[config.mk]
export PLATFORM = ihp-sg13g2
export DESIGN_NAME = rr_encoder42_flat
export DESIGN_NICKNAME = d
export VERILOG_FILES = /design/src/rtl/rr_encoder42_pkg.sv /design/src/rtl/rr_encoder42_if.sv /design/src/rtl/rr_encoder42_pick4.sv /design/src/rtl/rr_encoder42.sv /design/src/flat_wrapper.sv
export SDC_FILE = /design/constraint.sdc
export NUM_CORES = 1
export LEC_CHECK = 0
export BUFFER_PORTS_ARGS = -buffer_cell sg13g2_buf_2
export CELL_PAD_IN_SITES_DETAIL_PLACEMENT = 0
export CELL_PAD_IN_SITES_GLOBAL_PLACEMENT = 2
export CORE_MARGIN = 35
export CORE_UTILIZATION = 35
export CTS_CLUSTER_SIZE = 7
export DETAILED_ROUTE_END_ITERATION = 10
export PLACE_DENSITY = 0.88
export SYNTH_ARGS = -nofsm -noshare
export SYNTH_HDL_FRONTEND = slang
export SYNTH_SLANG_ARGS = --single-unit
[constraint.sdc]
create_clock -name clk -period 1.1 [get_ports clk]
set_input_delay 0.055 -clock clk [delete_from_list [all_inputs] [get_ports clk]]
set_output_delay 0.055 -clock clk [all_outputs]
set_load 0.005 [all_outputs]
[src/rtl/rr_encoder42_pkg.sv]
// Shared widths and FSM state type for the 4-to-2 round-robin encoder.
// The generic name is kept because the picker and interface import it too.
package enc_pkg;
    localparam int REQ_W = 4;
    localparam int IDX_W = 2;

    typedef enum logic [0:0] {
        IDLE = 1'b0,
        HOLD = 1'b1
    } state_t;
endpackage

[src/rtl/rr_encoder42_if.sv]
// Request/grant bundle between the request sources/consumer and the encoder.
// The encoder connects through the slave modport.
interface rr_encoder42_if
    import enc_pkg::*;
#(
    parameter int CNT_W = 8
);
    logic             en;
    logic [REQ_W-1:0] req;
    logic             ready_i;
    logic [IDX_W-1:0] idx_o;
    logic             valid_o;
    logic             multi_o;
    logic [CNT_W-1:0] cnt_o;

    modport master (
        output en, req, ready_i,
        input  idx_o, valid_o, multi_o, cnt_o
    );

    modport slave (
        input  en, req, ready_i,
        output idx_o, valid_o, multi_o, cnt_o
    );
endinterface

[src/rtl/rr_encoder42_pick4.sv]
// Combinational rotating-priority picker: first set request at or after base.
module rr_pick4
    import enc_pkg::*;
(
    input  logic [REQ_W-1:0] req,
    input  logic [IDX_W-1:0] base,
    output logic [IDX_W-1:0] idx,
    output logic             any,
    output logic             multi
);
    logic [REQ_W-1:0] w_rot;
    logic [IDX_W-1:0] w_pos [REQ_W];

    // w_rot[k] is the request that sits k slots after base (2-bit wrap).
    generate
        for (genvar gi = 0; gi < REQ_W; gi++) begin : g_rot
            assign w_pos[gi] = base + IDX_W'(gi);
            assign w_rot[gi] = req[w_pos[gi]];
        end
    endgenerate

    always_comb begin
        idx = base;
        for (int k = REQ_W - 1; k >= 0; k--) begin
            if (w_rot[k]) begin
                idx = w_pos[k];
            end
        end
    end

    assign any   = |req;
    assign multi = ($countones(req) > 1);
endmodule

[src/rtl/rr_encoder42.sv]
// Registered 4-to-2 round-robin encoder with valid/ready output and a
// saturating count of multi-hot loads.
module rr_encoder42
    import enc_pkg::*;
#(
    parameter int CNT_W = 8
)(
    input  logic          clk,
    input  logic          rst_n,
    rr_encoder42_if.slave bus
);
    state_t           r_state;
    state_t           w_state_next;
    logic [IDX_W-1:0] r_idx;
    logic [IDX_W-1:0] r_ptr;
    logic             r_multi;
    logic [CNT_W-1:0] r_cnt;

    logic             w_valid;
    logic             w_accept;
    logic             w_load;
    logic [IDX_W-1:0] w_base;
    logic [IDX_W-1:0] w_sel_idx;
    logic             w_sel_any;
    logic             w_sel_multi;

    assign w_accept = w_valid && bus.ready_i;
    // On an accept edge the rotation continues from the grant being retired,
    // so back-to-back loads do not wait for r_ptr to update.
    assign w_base   = w_accept ? (r_idx + 1'b1) : r_ptr;
    assign w_load   = bus.en && w_sel_any && ((r_state == IDLE) || w_accept);

    rr_pick4 u_pick (
        .req   (bus.req),
        .base  (w_base),
        .idx   (w_sel_idx),
        .any   (w_sel_any),
        .multi (w_sel_multi)
    );

    always_ff @(posedge clk or negedge rst_n) begin
        if (!rst_n) begin
            r_state <= IDLE;
        end else begin
            r_state <= w_state_next;
        end
    end

    always_comb begin
        w_state_next = r_state;
        if (w_load) begin
            w_state_next = HOLD;
        end else if (w_accept) begin
            w_state_next = IDLE;
        end
    end

    always_comb begin
        w_valid = (r_state == HOLD);
    end

    always_ff @(posedge clk or negedge rst_n) begin
        if (!rst_n) begin
            r_idx   <= '0;
            r_ptr   <= '0;
            r_multi <= 1'b0;
            r_cnt   <= '0;
        end else begin
            if (w_accept) begin
                r_ptr <= r_idx + 1'b1;
            end
            if (w_load) begin
                r_idx   <= w_sel_idx;
                r_multi <= w_sel_multi;
                if (w_sel_multi && (r_cnt != '1)) begin
                    r_cnt <= r_cnt + CNT_W'(1);
                end
            end
        end
    end

    assign bus.idx_o   = r_idx;
    assign bus.valid_o = w_valid;
    assign bus.multi_o = r_multi;
    assign bus.cnt_o   = r_cnt;
endmodule

[src/flat_wrapper.sv]
// flat-port wrapper written by rule: the top's interface ports become plain ports
module rr_encoder42_flat import enc_pkg::*;
#(
    parameter int CNT_W = 8
)
  (clk, rst_n, bus_en, bus_req, bus_ready_i, bus_idx_o, bus_valid_o, bus_multi_o, bus_cnt_o);
  rr_encoder42_if #(.CNT_W(CNT_W)) bus_i ();
  input  logic clk;
  input  logic rst_n;
  input wire logic [$bits(bus_i.en)-1:0] bus_en;
  input wire logic [$bits(bus_i.req)-1:0] bus_req;
  input wire logic [$bits(bus_i.ready_i)-1:0] bus_ready_i;
  output wire logic [$bits(bus_i.idx_o)-1:0] bus_idx_o;
  output wire logic [$bits(bus_i.valid_o)-1:0] bus_valid_o;
  output wire logic [$bits(bus_i.multi_o)-1:0] bus_multi_o;
  output wire logic [$bits(bus_i.cnt_o)-1:0] bus_cnt_o;
  assign bus_i.en = bus_en;
  assign bus_i.req = bus_req;
  assign bus_i.ready_i = bus_ready_i;
  assign bus_idx_o = bus_i.idx_o;
  assign bus_valid_o = bus_i.valid_o;
  assign bus_multi_o = bus_i.multi_o;
  assign bus_cnt_o = bus_i.cnt_o;
  rr_encoder42 #(.CNT_W(CNT_W)) u_core (.clk(clk), .rst_n(rst_n), .bus(bus_i));
endmodule
==> results of run 1 <==
[logic make-up after synthesis]
family | count (synthesis) | share of synthesized area
AO/OA/AOI/OAI | 23 | 0.155
XOR/XNOR | 6 | 0.0577
buffers and inverters | 8 | 0.0288
flip-flops | 14 | 0.454
multiplexers | 4 | 0.0493
AND/OR/NAND/NOR | 39 | 0.255
[placed cells by master (no fill, tap or decap), types with 2 or more instances in the layout]
cell type / Yosys / routed
and2_1: 2 / 2
xnor2_1: 4 / 4
inv_1: 8 / 8
buf_2: 0 / 25
dfrbpq_2: 0 / 3
nand2_1: 9 / 9
o21ai_1: 8 / 8
a21o_1: 2 / 2
nand3_1: 3 / 3
a21oi_1: 7 / 7
or2_1: 4 / 4
a22oi_1: 4 / 4
nor3_1: 2 / 2
buf_1: 0 / 7
nor4_2: 2 / 2
nand4_1: 3 / 3
dfrbpq_1: 14 / 11
nand2_2: 2 / 2
xor2_1: 2 / 2
mux2_1: 3 / 3
nor2_1: 5 / 5
[through the flow]
step	total power, mW	setup WS, ps	utilization
finish	1.65	48.6	0.454
global route	1.75	3.71	0.454
CTS	1.64	34.3	0.450
detailed placement	1.49	57.1	0.443
global placement	1.48	79.4	0.443
floorplan	1.23	133	-
[cells in the mapped netlist (2+ instances only)]
master	instances	area, um^2
dfrbpq_1	14	686
nand2_1	9	65.3
inv_1	8	43.5
a21oi_1	7	63.5
nor2_1	5	36.3
xor2_1	2	29.0
nand4_1	3	32.7
nand2_2	2	21.8
mux2_1	3	54.4
nor4_2	2	43.5
or2_1	4	36.3
o21ai_1	8	72.6
xnor2_1	4	58.1
a22oi_1	4	43.4
and2_1	2	18.1
nand3_1	3	27.2
nor3_1	2	18.1
a21o_1	2	25.4
[worst max-delay path: stages, from the launching register on]
cell	delay (ps)
dfrbpq_2	240
nand2_2	70
buf_2	100
nor2_1	60
a22oi_1	70
nor4_1	220
a221oi_1	150
[power by group]
part	internal, mW	switching, mW	total (mW)
Sequential	0.904	0.0822	0.986
Clock	0.0551	0.101	0.156
Combinational	0.243	0.260	0.503
Total	1.20	0.443	1.65
[how the worst min path moves through the flow]
stage,end,slack [ps],depth (start not counted)
floorplan,u_core.bus.cnt_o[0]$_DFFE_PN0P_,150,0
global placement,u_core.bus.valid_o$_DFFE_PN0P_,270,3
detailed placement,u_core.bus.valid_o$_DFFE_PN0P_,260,3
CTS,u_core.bus.valid_o$_DFFE_PN0P_,60,3
global route,u_core.bus.valid_o$_DFFE_PN0P_,60,3
finish,u_core.bus.valid_o$_DFFE_PN0P_,70,3
[per-layer routing]
layer / global-route usage / routed length [um] / vias to the layer above
Metal1: - / - / 406
Metal2: 0.0665 / 1870 / 341
Metal5: 0 / 4 / -
Metal3: 0.0396 / 1410 / 19
Metal4: 0 / 92 / 2
[registers in the layout, summed over array words and instances, names as in the netlist]
register / count
u_core.bus.cnt_o: 8
u_core.bus.idx_o: 2
u_core.bus.multi_o: 1
u_core.bus.valid_o: 1
u_core.r_ptr: 2
[what timing repair did]
item,in CTS,in global routing
setup buffers,0,1
setup endpoints to repair,0,7
gates resized for setup,0,4
[cell type report]
| type | instances | area, um^2 |
|---|---|---|
| inverter | 8 | 43.5 |
| multi-input combinational | 72 | 780 |
| sequential | 14 | 691 |
| fill | 254 | 2160 |
| clock buffer | 3 | 27.2 |
| timing repair buffer | 29 | 250 |
==> metrics.md, run 1 <==
| Metric | Value |
|---|---|
| Pwr/cell area | `around 900 nW/um^2` |
| Unrepaired setup endpoints after global routing | `false` |
| Placed insts | `between 100 and 150` |
| Initial antenna violation count | `0` |
| Reg-to-reg slack, setup | `50 ps` |
| Final setup vio count | `0` |
| Final hold viol count | `0` |
| Worst setup path start | `u_core.bus.valid_o$_DFFE_PN0P_` |
| Final non-filler cell total | `126` |
| Vias in the first global route | `approximately 850` |
| Period utilisation layout | `0.956` |
| Worst min path class | `in -> reg` |
| Vias | `768` |
| Min cycle time layout | `approximately 1100 ps` |
| Drt first pass iters | `4` |
| CTS max path bufs | `2` |
| Final clock skew | `7.14 ps` |
| Yosys warns | `1` |
| Area grow syn2layout | `18.8%` |
| Pin count of the biggest net entering global routing | `9` |
| Final WL | `roughly 3400 um` |
| Synth Net Count | `102` |
| Post-DP Area | `~1700 um^2` |
| CTS clk-pin slew, worst paths | `80 ps` |
| Worst R2R Start | `u_core.bus.valid_o$_DFFE_PN0P_` |
| Leakage power | `141 nW` |
| Final #Nets | `about 140` |
| Post-CTS Hold Buffers | `0` |
| Hold Path Origin | `bus_en` |
| Clock latency on the worst-skew pair | `around 180 ps` |
| Vert. Die Dim | `around 140 um` |
| Worst Path Arrival | `around 1100 ps` |
| DP HPWL | `between 2000 and 3000 um` |
| Share of cells above drive strength 1 | `0.286` |
| Final ANT Viol Nets | `0` |
| Drt drc | `0` |
| MaxCap Viol Count | `0` |
| Routability cong. | `0.474` |
| CP Max Fanout | `6` |
| Worst setup path category | `reg -> reg` |
| Root Buffer | `buf_2` |
| Hold_ws | `roughly 70 ps` |
| DR vias/cell | `6.10` |
| CP endpoint kind | `flip-flop` |
| Yosys reg bits | `14` |
| Die Area | `~18000 um^2` |
| Well Taps | `0` |
| Slew HR | `0.913` |
| Mean Syn Cell Area | `16.1 um^2` |
| Starting Density | `0.382` |
| Reg2reg end | `u_core.bus.idx_o[0]$_DFFE_PN0P_` |
| Critical Path End | `u_core.bus.idx_o[0]$_DFFE_PN0P_` |
| Worst setup SP type | `flip-flop` |
| Max-fanout violation count | `0` |
| CTS tree | `built` |
| CTS H-tree lvls | `1` |
| ANT cells | `0` |
| Global route overflow | `0` |
| Num ports | `20` |
| First-pass GRT wire length | `approximately 5300 um` |
| Core Rows | `16` |
| CP required | `approximately 1100 ps` |
| Post-synthesis cell area | `~1500 um^2` |
| Die width | `136 um` |
| Fin. max-slew vios | `0` |
| Final instance area | `1790 um^2` |
| Distinct cells, synth | `28` |
| Maximum VDD drop | `~4 mV` |
| Total GRT Usage | `0.0258` |
| Total core area | `slightly below 4000 um^2` |
| Tightest Pin Transition | `around 220 ps` |
| Status | `finished, final reports clean` |
| Number of CTS-inserted buffers | `3` |
| Setup TNS | `0 ps` |
| Fmax | `~0.95 GHz` |
| Cells on worst reg2reg path | `6` |
| Top FF cell, synth | `dfrbpq_1` |
| Syn Inst Count | `94` |
| Part of the Yosys area used for sequential elements | `0.454` |
| IO buf count | `19` |
| CTS sink cnt | `14` |
| Drt wl/cell | `roughly 27 um` |
| First DRT Iteration DRCs | `56` |
Power figures use the tool's default switching activity.
==> run 2: changes to the inputs <==
--- a/config.mk
+++ b/config.mk
@@ -9,10 +9,11 @@
 export CELL_PAD_IN_SITES_DETAIL_PLACEMENT = 0
 export CELL_PAD_IN_SITES_GLOBAL_PLACEMENT = 2
 export CORE_MARGIN = 35
-export CORE_UTILIZATION = 35
+export CORE_UTILIZATION = 34
 export CTS_CLUSTER_SIZE = 7
 export DETAILED_ROUTE_END_ITERATION = 10
-export PLACE_DENSITY = 0.88
+export PLACE_DENSITY = 0.87
 export SYNTH_ARGS = -nofsm -noshare
 export SYNTH_HDL_FRONTEND = slang
+export SYNTH_HIERARCHICAL = 1
 export SYNTH_SLANG_ARGS = --single-unit
==> run 2 against run 1 <==
Effect of this change: flip-flop and latch count stayed put; routed wire length is 17% lower; area after synthesis is 11% lower; cell area is 5.9% lower.
==> metrics.md, run 2 <==
| Metric | Value |
|---|---|
| Status | `finished, final reports clean` |
| Fillers | `228 (-10%)` |
| Root Buffer | `buf_2` |
| Max FFs per register | `8 (unchanged)` |
| Yosys reg bits | `14 (unchanged)` |
| Clock latency on the worst-skew pair | `170 ps (about the same)` |
| Logic pwr share | `0.280 (-0.026)` |
| Starting Density | `0.378 (-0.00389)` |
| Well Taps | `0 (unchanged)` |
| Die Area | `17600 um^2 (-4.3%)` |
| Most common cell after layout, fill and taps aside | `buf_2` |
| Slew HR | `0.904 (-0.00871)` |
| Leakage power | `122 nW (-13%)` |
| Vias | `658 (-14%)` |
| Multi-input logic area | `640 um^2 (-18%)` |
| First DRT Iteration DRCs | `12 (-79%)` |
| Worst setup path category | `reg -> reg` |
| Final ANT Viol Nets | `0 (unchanged)` |
| Tightest Pin Transition | `241 ps (+21.8 ps)` |
| Final clock skew | `6.94 ps (-0.203 ps)` |
| CP Max Fanout | `5 (-1)` |
| Num ports | `20 (unchanged)` |
| Reg area | `689 um^2 (-0.26%)` |
| Total core area | `3540 um^2 (-10%)` |
| First-pass GRT wire length | `4230 um (-20%)` |
| Post-synth top area cell | `dfrbpq_1` |
| Xor/xnor cell area share of the yosys netlist | `0.0108 (-0.0469)` |
| CTS max path bufs | `2 (unchanged)` |
| Core Rows | `15 (-1)` |
| Final hold viol count | `0 (unchanged)` |
| Routability cong. | `0.485 (+2.3%)` |
| Top FF cell, synth | `dfrbpq_1` |
| Syn Inst Count | `79 (-16%)` |
| Distinct cells, synth | `23 (-18%)` |
| ANT cells | `0 (unchanged)` |
| Number of CTS-inserted buffers | `3 (unchanged)` |
| Max-fanout violation count | `0 (unchanged)` |
| Seq pwr share | `0.628 (+0.029)` |
| P_sw | `0.383 mW (-13%)` |
| Period utilisation layout | `0.976 (+0.0201)` |
| Mux cell area share after synthesis | `0.0691 (+0.0198)` |
| Pwr/cell area | `940 nW/um^2 (+2.4%)` |
| Commonest cells after routing, fill and taps aside | `24 x buf_2, 17 x buf_1, 12 x dfrbpq_1, 9 x nand2b_1` |
| CP required | `1150 ps (about the same)` |
| DR vias/cell | `5.48 (-10%)` |
| CTS H-tree lvls | `1 (unchanged)` |
| Synth Net Count | `87 (-15%)` |
| Yosys warns | `5 (+4)` |
| Final #Nets | `130 (-4.4%)` |
| Mean Syn Cell Area | `16.9 um^2 (+5.5%)` |
| Worst Path Arrival | `1130 ps (+40 ps)` |
| CP endpoint kind | `flip-flop` |
| Final non-filler cell total | `120 (-4.8%)` |
| Pin count of the biggest net entering global routing | `9 (unchanged)` |
| Worst setup SP type | `flip-flop` |
| Die width | `133 um (-2.2%)` |
| Final WL | `2800 um (-17%)` |
| MaxCap Viol Count | `0 (unchanged)` |
| Vert. Die Dim | `133 um (-2.2%)` |
| Vias in the first global route | `656 (-22%)` |
| Maximum VDD drop | `4.10 mV (-0.12%)` |
| Total GRT Usage | `0.0222 (-0.00364)` |
| Drt wl/cell | `23.3 um (-13%)` |
| Hold_ws | `112 ps (+43.4 ps)` |
| Initial antenna violation count | `0 (unchanged)` |
| Area grow syn2layout | `26.0%` |
| Share of cells above drive strength 1 | `0.267 (-0.0190)` |
| CTS clk-pin slew, worst paths | `70 ps (about the same)` |
| CTS tree | `built` |
| Worst min path class | `in -> async` |
| Fin. max-slew vios | `0 (unchanged)` |
| Simple-gate share of the synthesized area | `0.290 (+0.0351)` |
| Share of the synthesized area in the top cell type | `0.512 (+0.0578)` |
| Top cells by area, synth | `dfrbpq_1 51%, nand2b_1 6.1%, mux2_1 5.4%, a21oi_1 4.7%, o21ai_1 4.7%` |
| P_int | `1.20 mW (about the same)` |
| Clock power share | `0.092 (-0.003)` |
| Switching share of power | `0.242 (-0.0276)` |
| Post-synthesis cell area | `1340 um^2 (-11%)` |
| Most common cell in the netlist | `dfrbpq_1` |
| Min cycle time layout | `1070 ps (+22.1 ps)` |
| Unrepaired setup endpoints after global routing | `true` |
| Global route overflow | `0 (unchanged)` |
| Drt drc | `0 (unchanged)` |
| DP HPWL | `2340 um (-15%)` |
| IO buf count | `19 (unchanged)` |
| Part of the Yosys area used for sequential elements | `0.512 (+0.0578)` |
| Final setup vio count | `0 (unchanged)` |
| Placed insts | `112 (-8.2%)` |
| Synth cell count leaders | `14 x dfrbpq_1, 9 x nand2b_1, 7 x a21oi_1, 7 x nand2_1, 7 x o21ai_1` |
| Largest family of logic cells by synthesized area | `simple AND/OR/NAND/NOR gates` |
| CTS sink cnt | `14 (unchanged)` |
| Drt first pass iters | `2 (-2)` |
| Complex-gate fraction of the synthesized area | `0.106 (-0.0493)` |
| Fmax | `0.932 GHz (-2.1%)` |
## run 2: metrics by stage
step / TNS (ps) / utilization / worst slack (ps) / area, um^2 / power, mW
4_1_cts: 0 / 0.469 / 18.4 / 1660 / 1.59
3_3_place_gp: 0 / 0.456 / 14.4 / 1610 / 1.42
2_1_floorplan: 0 / - / 111 / 1340 / 1.20
5_1_grt: -98.4 / 0.477 / -67.8 / 1690 / 1.68
6_report: 0 / 0.477 / 26.5 / 1690 / 1.59
3_5_place_dp: -18.2 / 0.456 / -18.2 / 1610 / 1.43
## run 2: final timing paths
| path | to | cells past startpoint | start | slack, ps |
|---|---|---|---|---|
| max | u_core/bus.idx_o[0]$_DFFE_PN0P_ | 6 | u_core/bus.idx_o[1]$_DFFE_PN0P_ | 30 |
| min | u_core/bus.cnt_o[4]$_DFFE_PN0P_ | 1 | rst_n | 110 |
| max reg2reg | u_core/bus.idx_o[0]$_DFFE_PN0P_ | 6 | u_core/bus.idx_o[1]$_DFFE_PN0P_ | 30 |
| min reg2reg | u_core/bus.cnt_o[3]$_DFFE_PN0P_ | 2 | u_core/bus.cnt_o[3]$_DFFE_PN0P_ | 330 |
| max in group asynchronous | u_core/bus.cnt_o[7]$_DFFE_PN0P_ | 2 | rst_n | 700 |
| min in group clk | u_core/r_ptr[0]$_DFF_PN0_ | 3 | bus_ready_i | 140 |
## run 2: timing repair
| item | 4_1_cts | 5_1_grt |
|---|---|---|
| setup buffers | 2 | 3 |
| hold buffers | 0 | 0 |
| endpoints found under the setup margin | 1 | 4 |
| gates resized for setup | 1 | 2 |
| pin swaps | 1 | 4 |
## run 2: cells by family after synthesis
family                 Yosys count
buffers and inverters            3
AO/OA/AOI/OAI                   15
AND/OR/NAND/NOR                 41
flip-flops                      14
multiplexers                     5
XOR/XNOR                         1
## run 2: final cells by class
type / count / area share
multi-input cells: 62 / 0.380
inverters: 3 / 0.00968
repair buffers: 38 / 0.186
clock buffers: 3 / 0.0161
flip-flops and latches: 14 / 0.409
## run 2: power groups by stage
stage               logic, mW  clock network, mW  registers [mW]
detailed placement      0.428                  0            1.01
CTS                     0.446              0.150           0.992
finish                  0.444              0.146           0.996
global route            0.503              0.163            1.01
floorplan               0.204                  0            1.00
global placement        0.421                  0            1.00
## run 2: critical path: stages, from the launching register on
cell and delay, ps:
dfrbpq_2 210, xnor2_1 100, o21ai_1 180, nand2b_1 120, o21ai_1 60, a221oi_1 170
mux2_1 130
## run 2: routing by layer
layer / up-vias / routed length, um / GRT usage
Metal1: 374 / - / -
Metal2: 282 / 1540 / 0.0511
Metal3: 2 / 1250 / 0.0387
Metal4: 0 / 11 / 0
Metal5: - / 0 / 0
==> run 3: changes to the inputs <==
--- a/config.mk
+++ b/config.mk
@@ -5,14 +5,15 @@
 export SDC_FILE = /design/constraint.sdc
 export NUM_CORES = 1
 export LEC_CHECK = 0
-export BUFFER_PORTS_ARGS = -buffer_cell sg13g2_buf_2
 export CELL_PAD_IN_SITES_DETAIL_PLACEMENT = 0
 export CELL_PAD_IN_SITES_GLOBAL_PLACEMENT = 2
-export CORE_MARGIN = 35
-export CORE_UTILIZATION = 34
+export CORE_AREA = 35 35 98 101
 export CTS_CLUSTER_SIZE = 7
 export DETAILED_ROUTE_END_ITERATION = 10
-export PLACE_DENSITY = 0.87
+export DIE_AREA = 0 0 133 136
+export DONT_BUFFER_PORTS = 1
+export PLACE_DENSITY = 0.78
+export SLEW_MARGIN = 20
 export SYNTH_ARGS = -nofsm -noshare
 export SYNTH_HDL_FRONTEND = slang
 export SYNTH_HIERARCHICAL = 1
==> constraint.sdc (replaced) <==
create_clock -name clk -period 1.3 [get_ports clk]
set_input_delay 0.065 -clock clk [delete_from_list [all_inputs] [get_ports clk]]
set_output_delay 0.065 -clock clk [all_outputs]
set_load 0.005 [all_outputs]
==> run 3 against run 2 <==
Effect of this change: register-to-register slack improved by 120 ps; fmax decreased by 6.6%; flip-flop and latch count unchanged; count of clock-buffer cells in the layout unchanged; critical path depth unchanged; via count decreased by 14%; largest cell class unchanged; highest routed layer is now Metal3.
==> metrics.md, run 3 (same netlist as run 2, synthesis figures left out) <==
| Metric | Value |
|---|---|
| First DRT Iteration DRCs | `29 (+17)` |
| WL Metal2 | `1530 um (-0.20%)` |
| Final clock skew | `6.86 ps (-0.0787 ps)` |
| First-pass GRT wire length | `4020 um (-4.9%)` |
| Global route overflow | `0 (unchanged)` |
| Total core area | `3800 um^2 (+7.5%)` |
| CP Max Fanout | `4 (-1)` |
| Number of CTS-inserted buffers | `3 (unchanged)` |
| Root Buffer | `buf_2` |
| Drt first pass iters | `2 (unchanged)` |
| Leakage power | `153 nW (+25%)` |
| Max FFs per register | `8 (unchanged)` |
| Max-fanout violation count | `0 (unchanged)` |
| Status | `finished, final reports clean` |
| Final non-filler cell total | `88 (-27%)` |
| Final #Nets | `98 (-25%)` |
| Final setup vio count | `0 (unchanged)` |
| Worst setup SP type | `flip-flop` |
| CTS sink cnt | `14 (unchanged)` |
| Setup TNS | `0 ps (unchanged)` |
| Drt drc | `0 (unchanged)` |
| Pin count of the biggest net entering global routing | `15 (+6)` |
| Routed Metal3 length | `1190 um (-4.4%)` |
| Pwr/cell area | `867 nW/um^2 (-7.7%)` |
| Min cycle time layout | `1150 ps (+76.4 ps)` |
| Vert. Die Dim | `136 um (+2.4%)` |
| DR vias/cell | `6.40 (+17%)` |
| Hold Path Origin | `bus_en` |
| DP HPWL | `2140 um (-8.7%)` |
| Post-DP Area | `1350 um^2 (-17%)` |
| Starting Density | `0.352 (-0.0264)` |
| Total GRT Usage | `0.0209 (-0.00126)` |
| ANT cells | `0 (unchanged)` |
| MaxCap Viol Count | `0 (unchanged)` |
| Share of cells above drive strength 1 | `0.102 (-0.164)` |
| CP endpoint kind | `flip-flop` |
| IO buf count | `0 (-19)` |
| CP required | `1360 ps (+210 ps)` |
| Worst setup path category | `reg -> reg` |
| Period utilisation layout | `0.884 (-0.0914)` |
| Placed insts | `80 (-29%)` |
| Final hold viol count | `0 (unchanged)` |
| Post-CTS Resized | `0 (-1)` |
| Vias | `563 (-14%)` |
| Die width | `133 um (+0.18%)` |
| Final WL | `2730 um (-2.4%)` |
| Worst Path Arrival | `1210 ps (+80 ps)` |
| Fmax | `0.870 GHz (-6.6%)` |
| Area grow syn2layout | `6.10%` |
| Slew HR | `0.896 (-0.00843)` |
| CTS max path bufs | `2 (unchanged)` |
| Commonest cells after routing, fill and taps aside | `14 x dfrbpq_1, 9 x nand2b_1, 7 x nand2_1, 7 x o21ai_1, 7 x a21oi_1` |
| Fin. max-slew vios | `0 (unchanged)` |
| Most common cell after layout, fill and taps aside | `dfrbpq_1` |
| Well Taps | `0 (unchanged)` |
| CTS H-tree lvls | `1 (unchanged)` |
| WL Metal4 | `0 um (-100%)` |
| Worst R2R Start | `u_core/bus.valid_o$_DFFE_PN0P_` |
| Core Util, Final | `0.374 (-0.103)` |
| Maximum VDD drop | `3.28 mV (-20%)` |
| CTS clk-pin slew, worst paths | `70 ps (about the same)` |
| Num ports | `20 (unchanged)` |
| Clock latency on the worst-skew pair | `180 ps (about the same)` |
| Initial antenna violation count | `0 (unchanged)` |
| Core Rows | `16 (+1)` |
| Die Area | `18100 um^2 (+2.6%)` |
| Tightest Pin Transition | `262 ps (+21.1 ps)` |
| Hold_ws | `35.1 ps (-76.5 ps)` |
| Vias in the first global route | `565 (-14%)` |
| Worst min path class | `in -> reg` |
| Drt wl/cell | `31.0 um (+33%)` |
| Routability cong. | `0.483 (-0.54%)` |
| Final ANT Viol Nets | `0 (unchanged)` |
| CTS tree | `built` |
| Worst setup path start | `u_core/bus.valid_o$_DFFE_PN0P_` |
| Final instance area | `1420 um^2 (-16%)` |
| Unrepaired setup endpoints after global routing | `false` |
-- run 3: changes by cell type in the layout (fill, tap and decap cells not counted) --
cell | before | now
dfrbpq_2 | 2 | 0
dlygate4sd3_1 | 0 | 1
nand2_2 | 2 | 1
buf_1 | 17 | 4
buf_2 | 24 | 4
dfrbpq_1 | 12 | 14
nand2_1 | 6 | 7
-- run 3: path summary, 6_finish.rpt --
check	endpoint	slack, ps	depth (start not counted)
worst max-delay path	u_core/bus.idx_o[0]$_DFFE_PN0P_	150	6
worst min-delay path	u_core/bus.valid_o$_DFFE_PN0P_	40	2
worst max register to register	u_core/bus.idx_o[0]$_DFFE_PN0P_	150	6
worst min register to register	u_core/bus.cnt_o[1]$_DFFE_PN0P_	350	2
max in group asynchronous	u_core/bus.cnt_o[6]$_DFFE_PN0P_	630	2
min in group asynchronous	u_core/bus.cnt_o[7]$_DFFE_PN0P_	590	2
-- run 3: repair_timing --
action / CTS / global route
hold buffers: 1 / 0
hold endpoints to repair: 14 / 0
setup endpoints to repair: 0 / 1
setup buffers: 0 / 2
-- run 3: power breakdown --
part           internal [mW]  switching [mW]
Clock                 0.0465          0.0825
Sequential             0.764           0.103
Combinational          0.125           0.111
-- run 3: critical path, stage by stage (launching register included) --
cell and delay (ps):
dfrbpq_1 240, nand2_1 120, o21ai_1 200, nor2b_1 90, nand2b_1 100, a221oi_1 170
mux2_1 130
-- run 3: stage by stage --
stage	worst slack, ps	power (mW)
2_1_floorplan	311	1.02
3_3_place_gp	146	1.10
3_5_place_dp	137	1.10
4_1_cts	106	1.23
5_1_grt	11.2	1.31
6_report	150	1.23
-- run 3: cell type report --
class                      instances  area, um^2
clock buffer                       3        27.2
fill                             246        2380
inverter                           3        16.3
multi-input combinational         62         637
sequential                        14         686
timing repair buffer               6        54.4
-- run 3: layer usage --
metal / global-route usage / up-vias / share of wire
Metal1: - / 310 / -
Metal2: 0.0494 / 253 / 0.56
Metal3: 0.0358 / 0 / 0.44
Metal4: 0 / 0 / 0
Metal5: 0 / - / 0
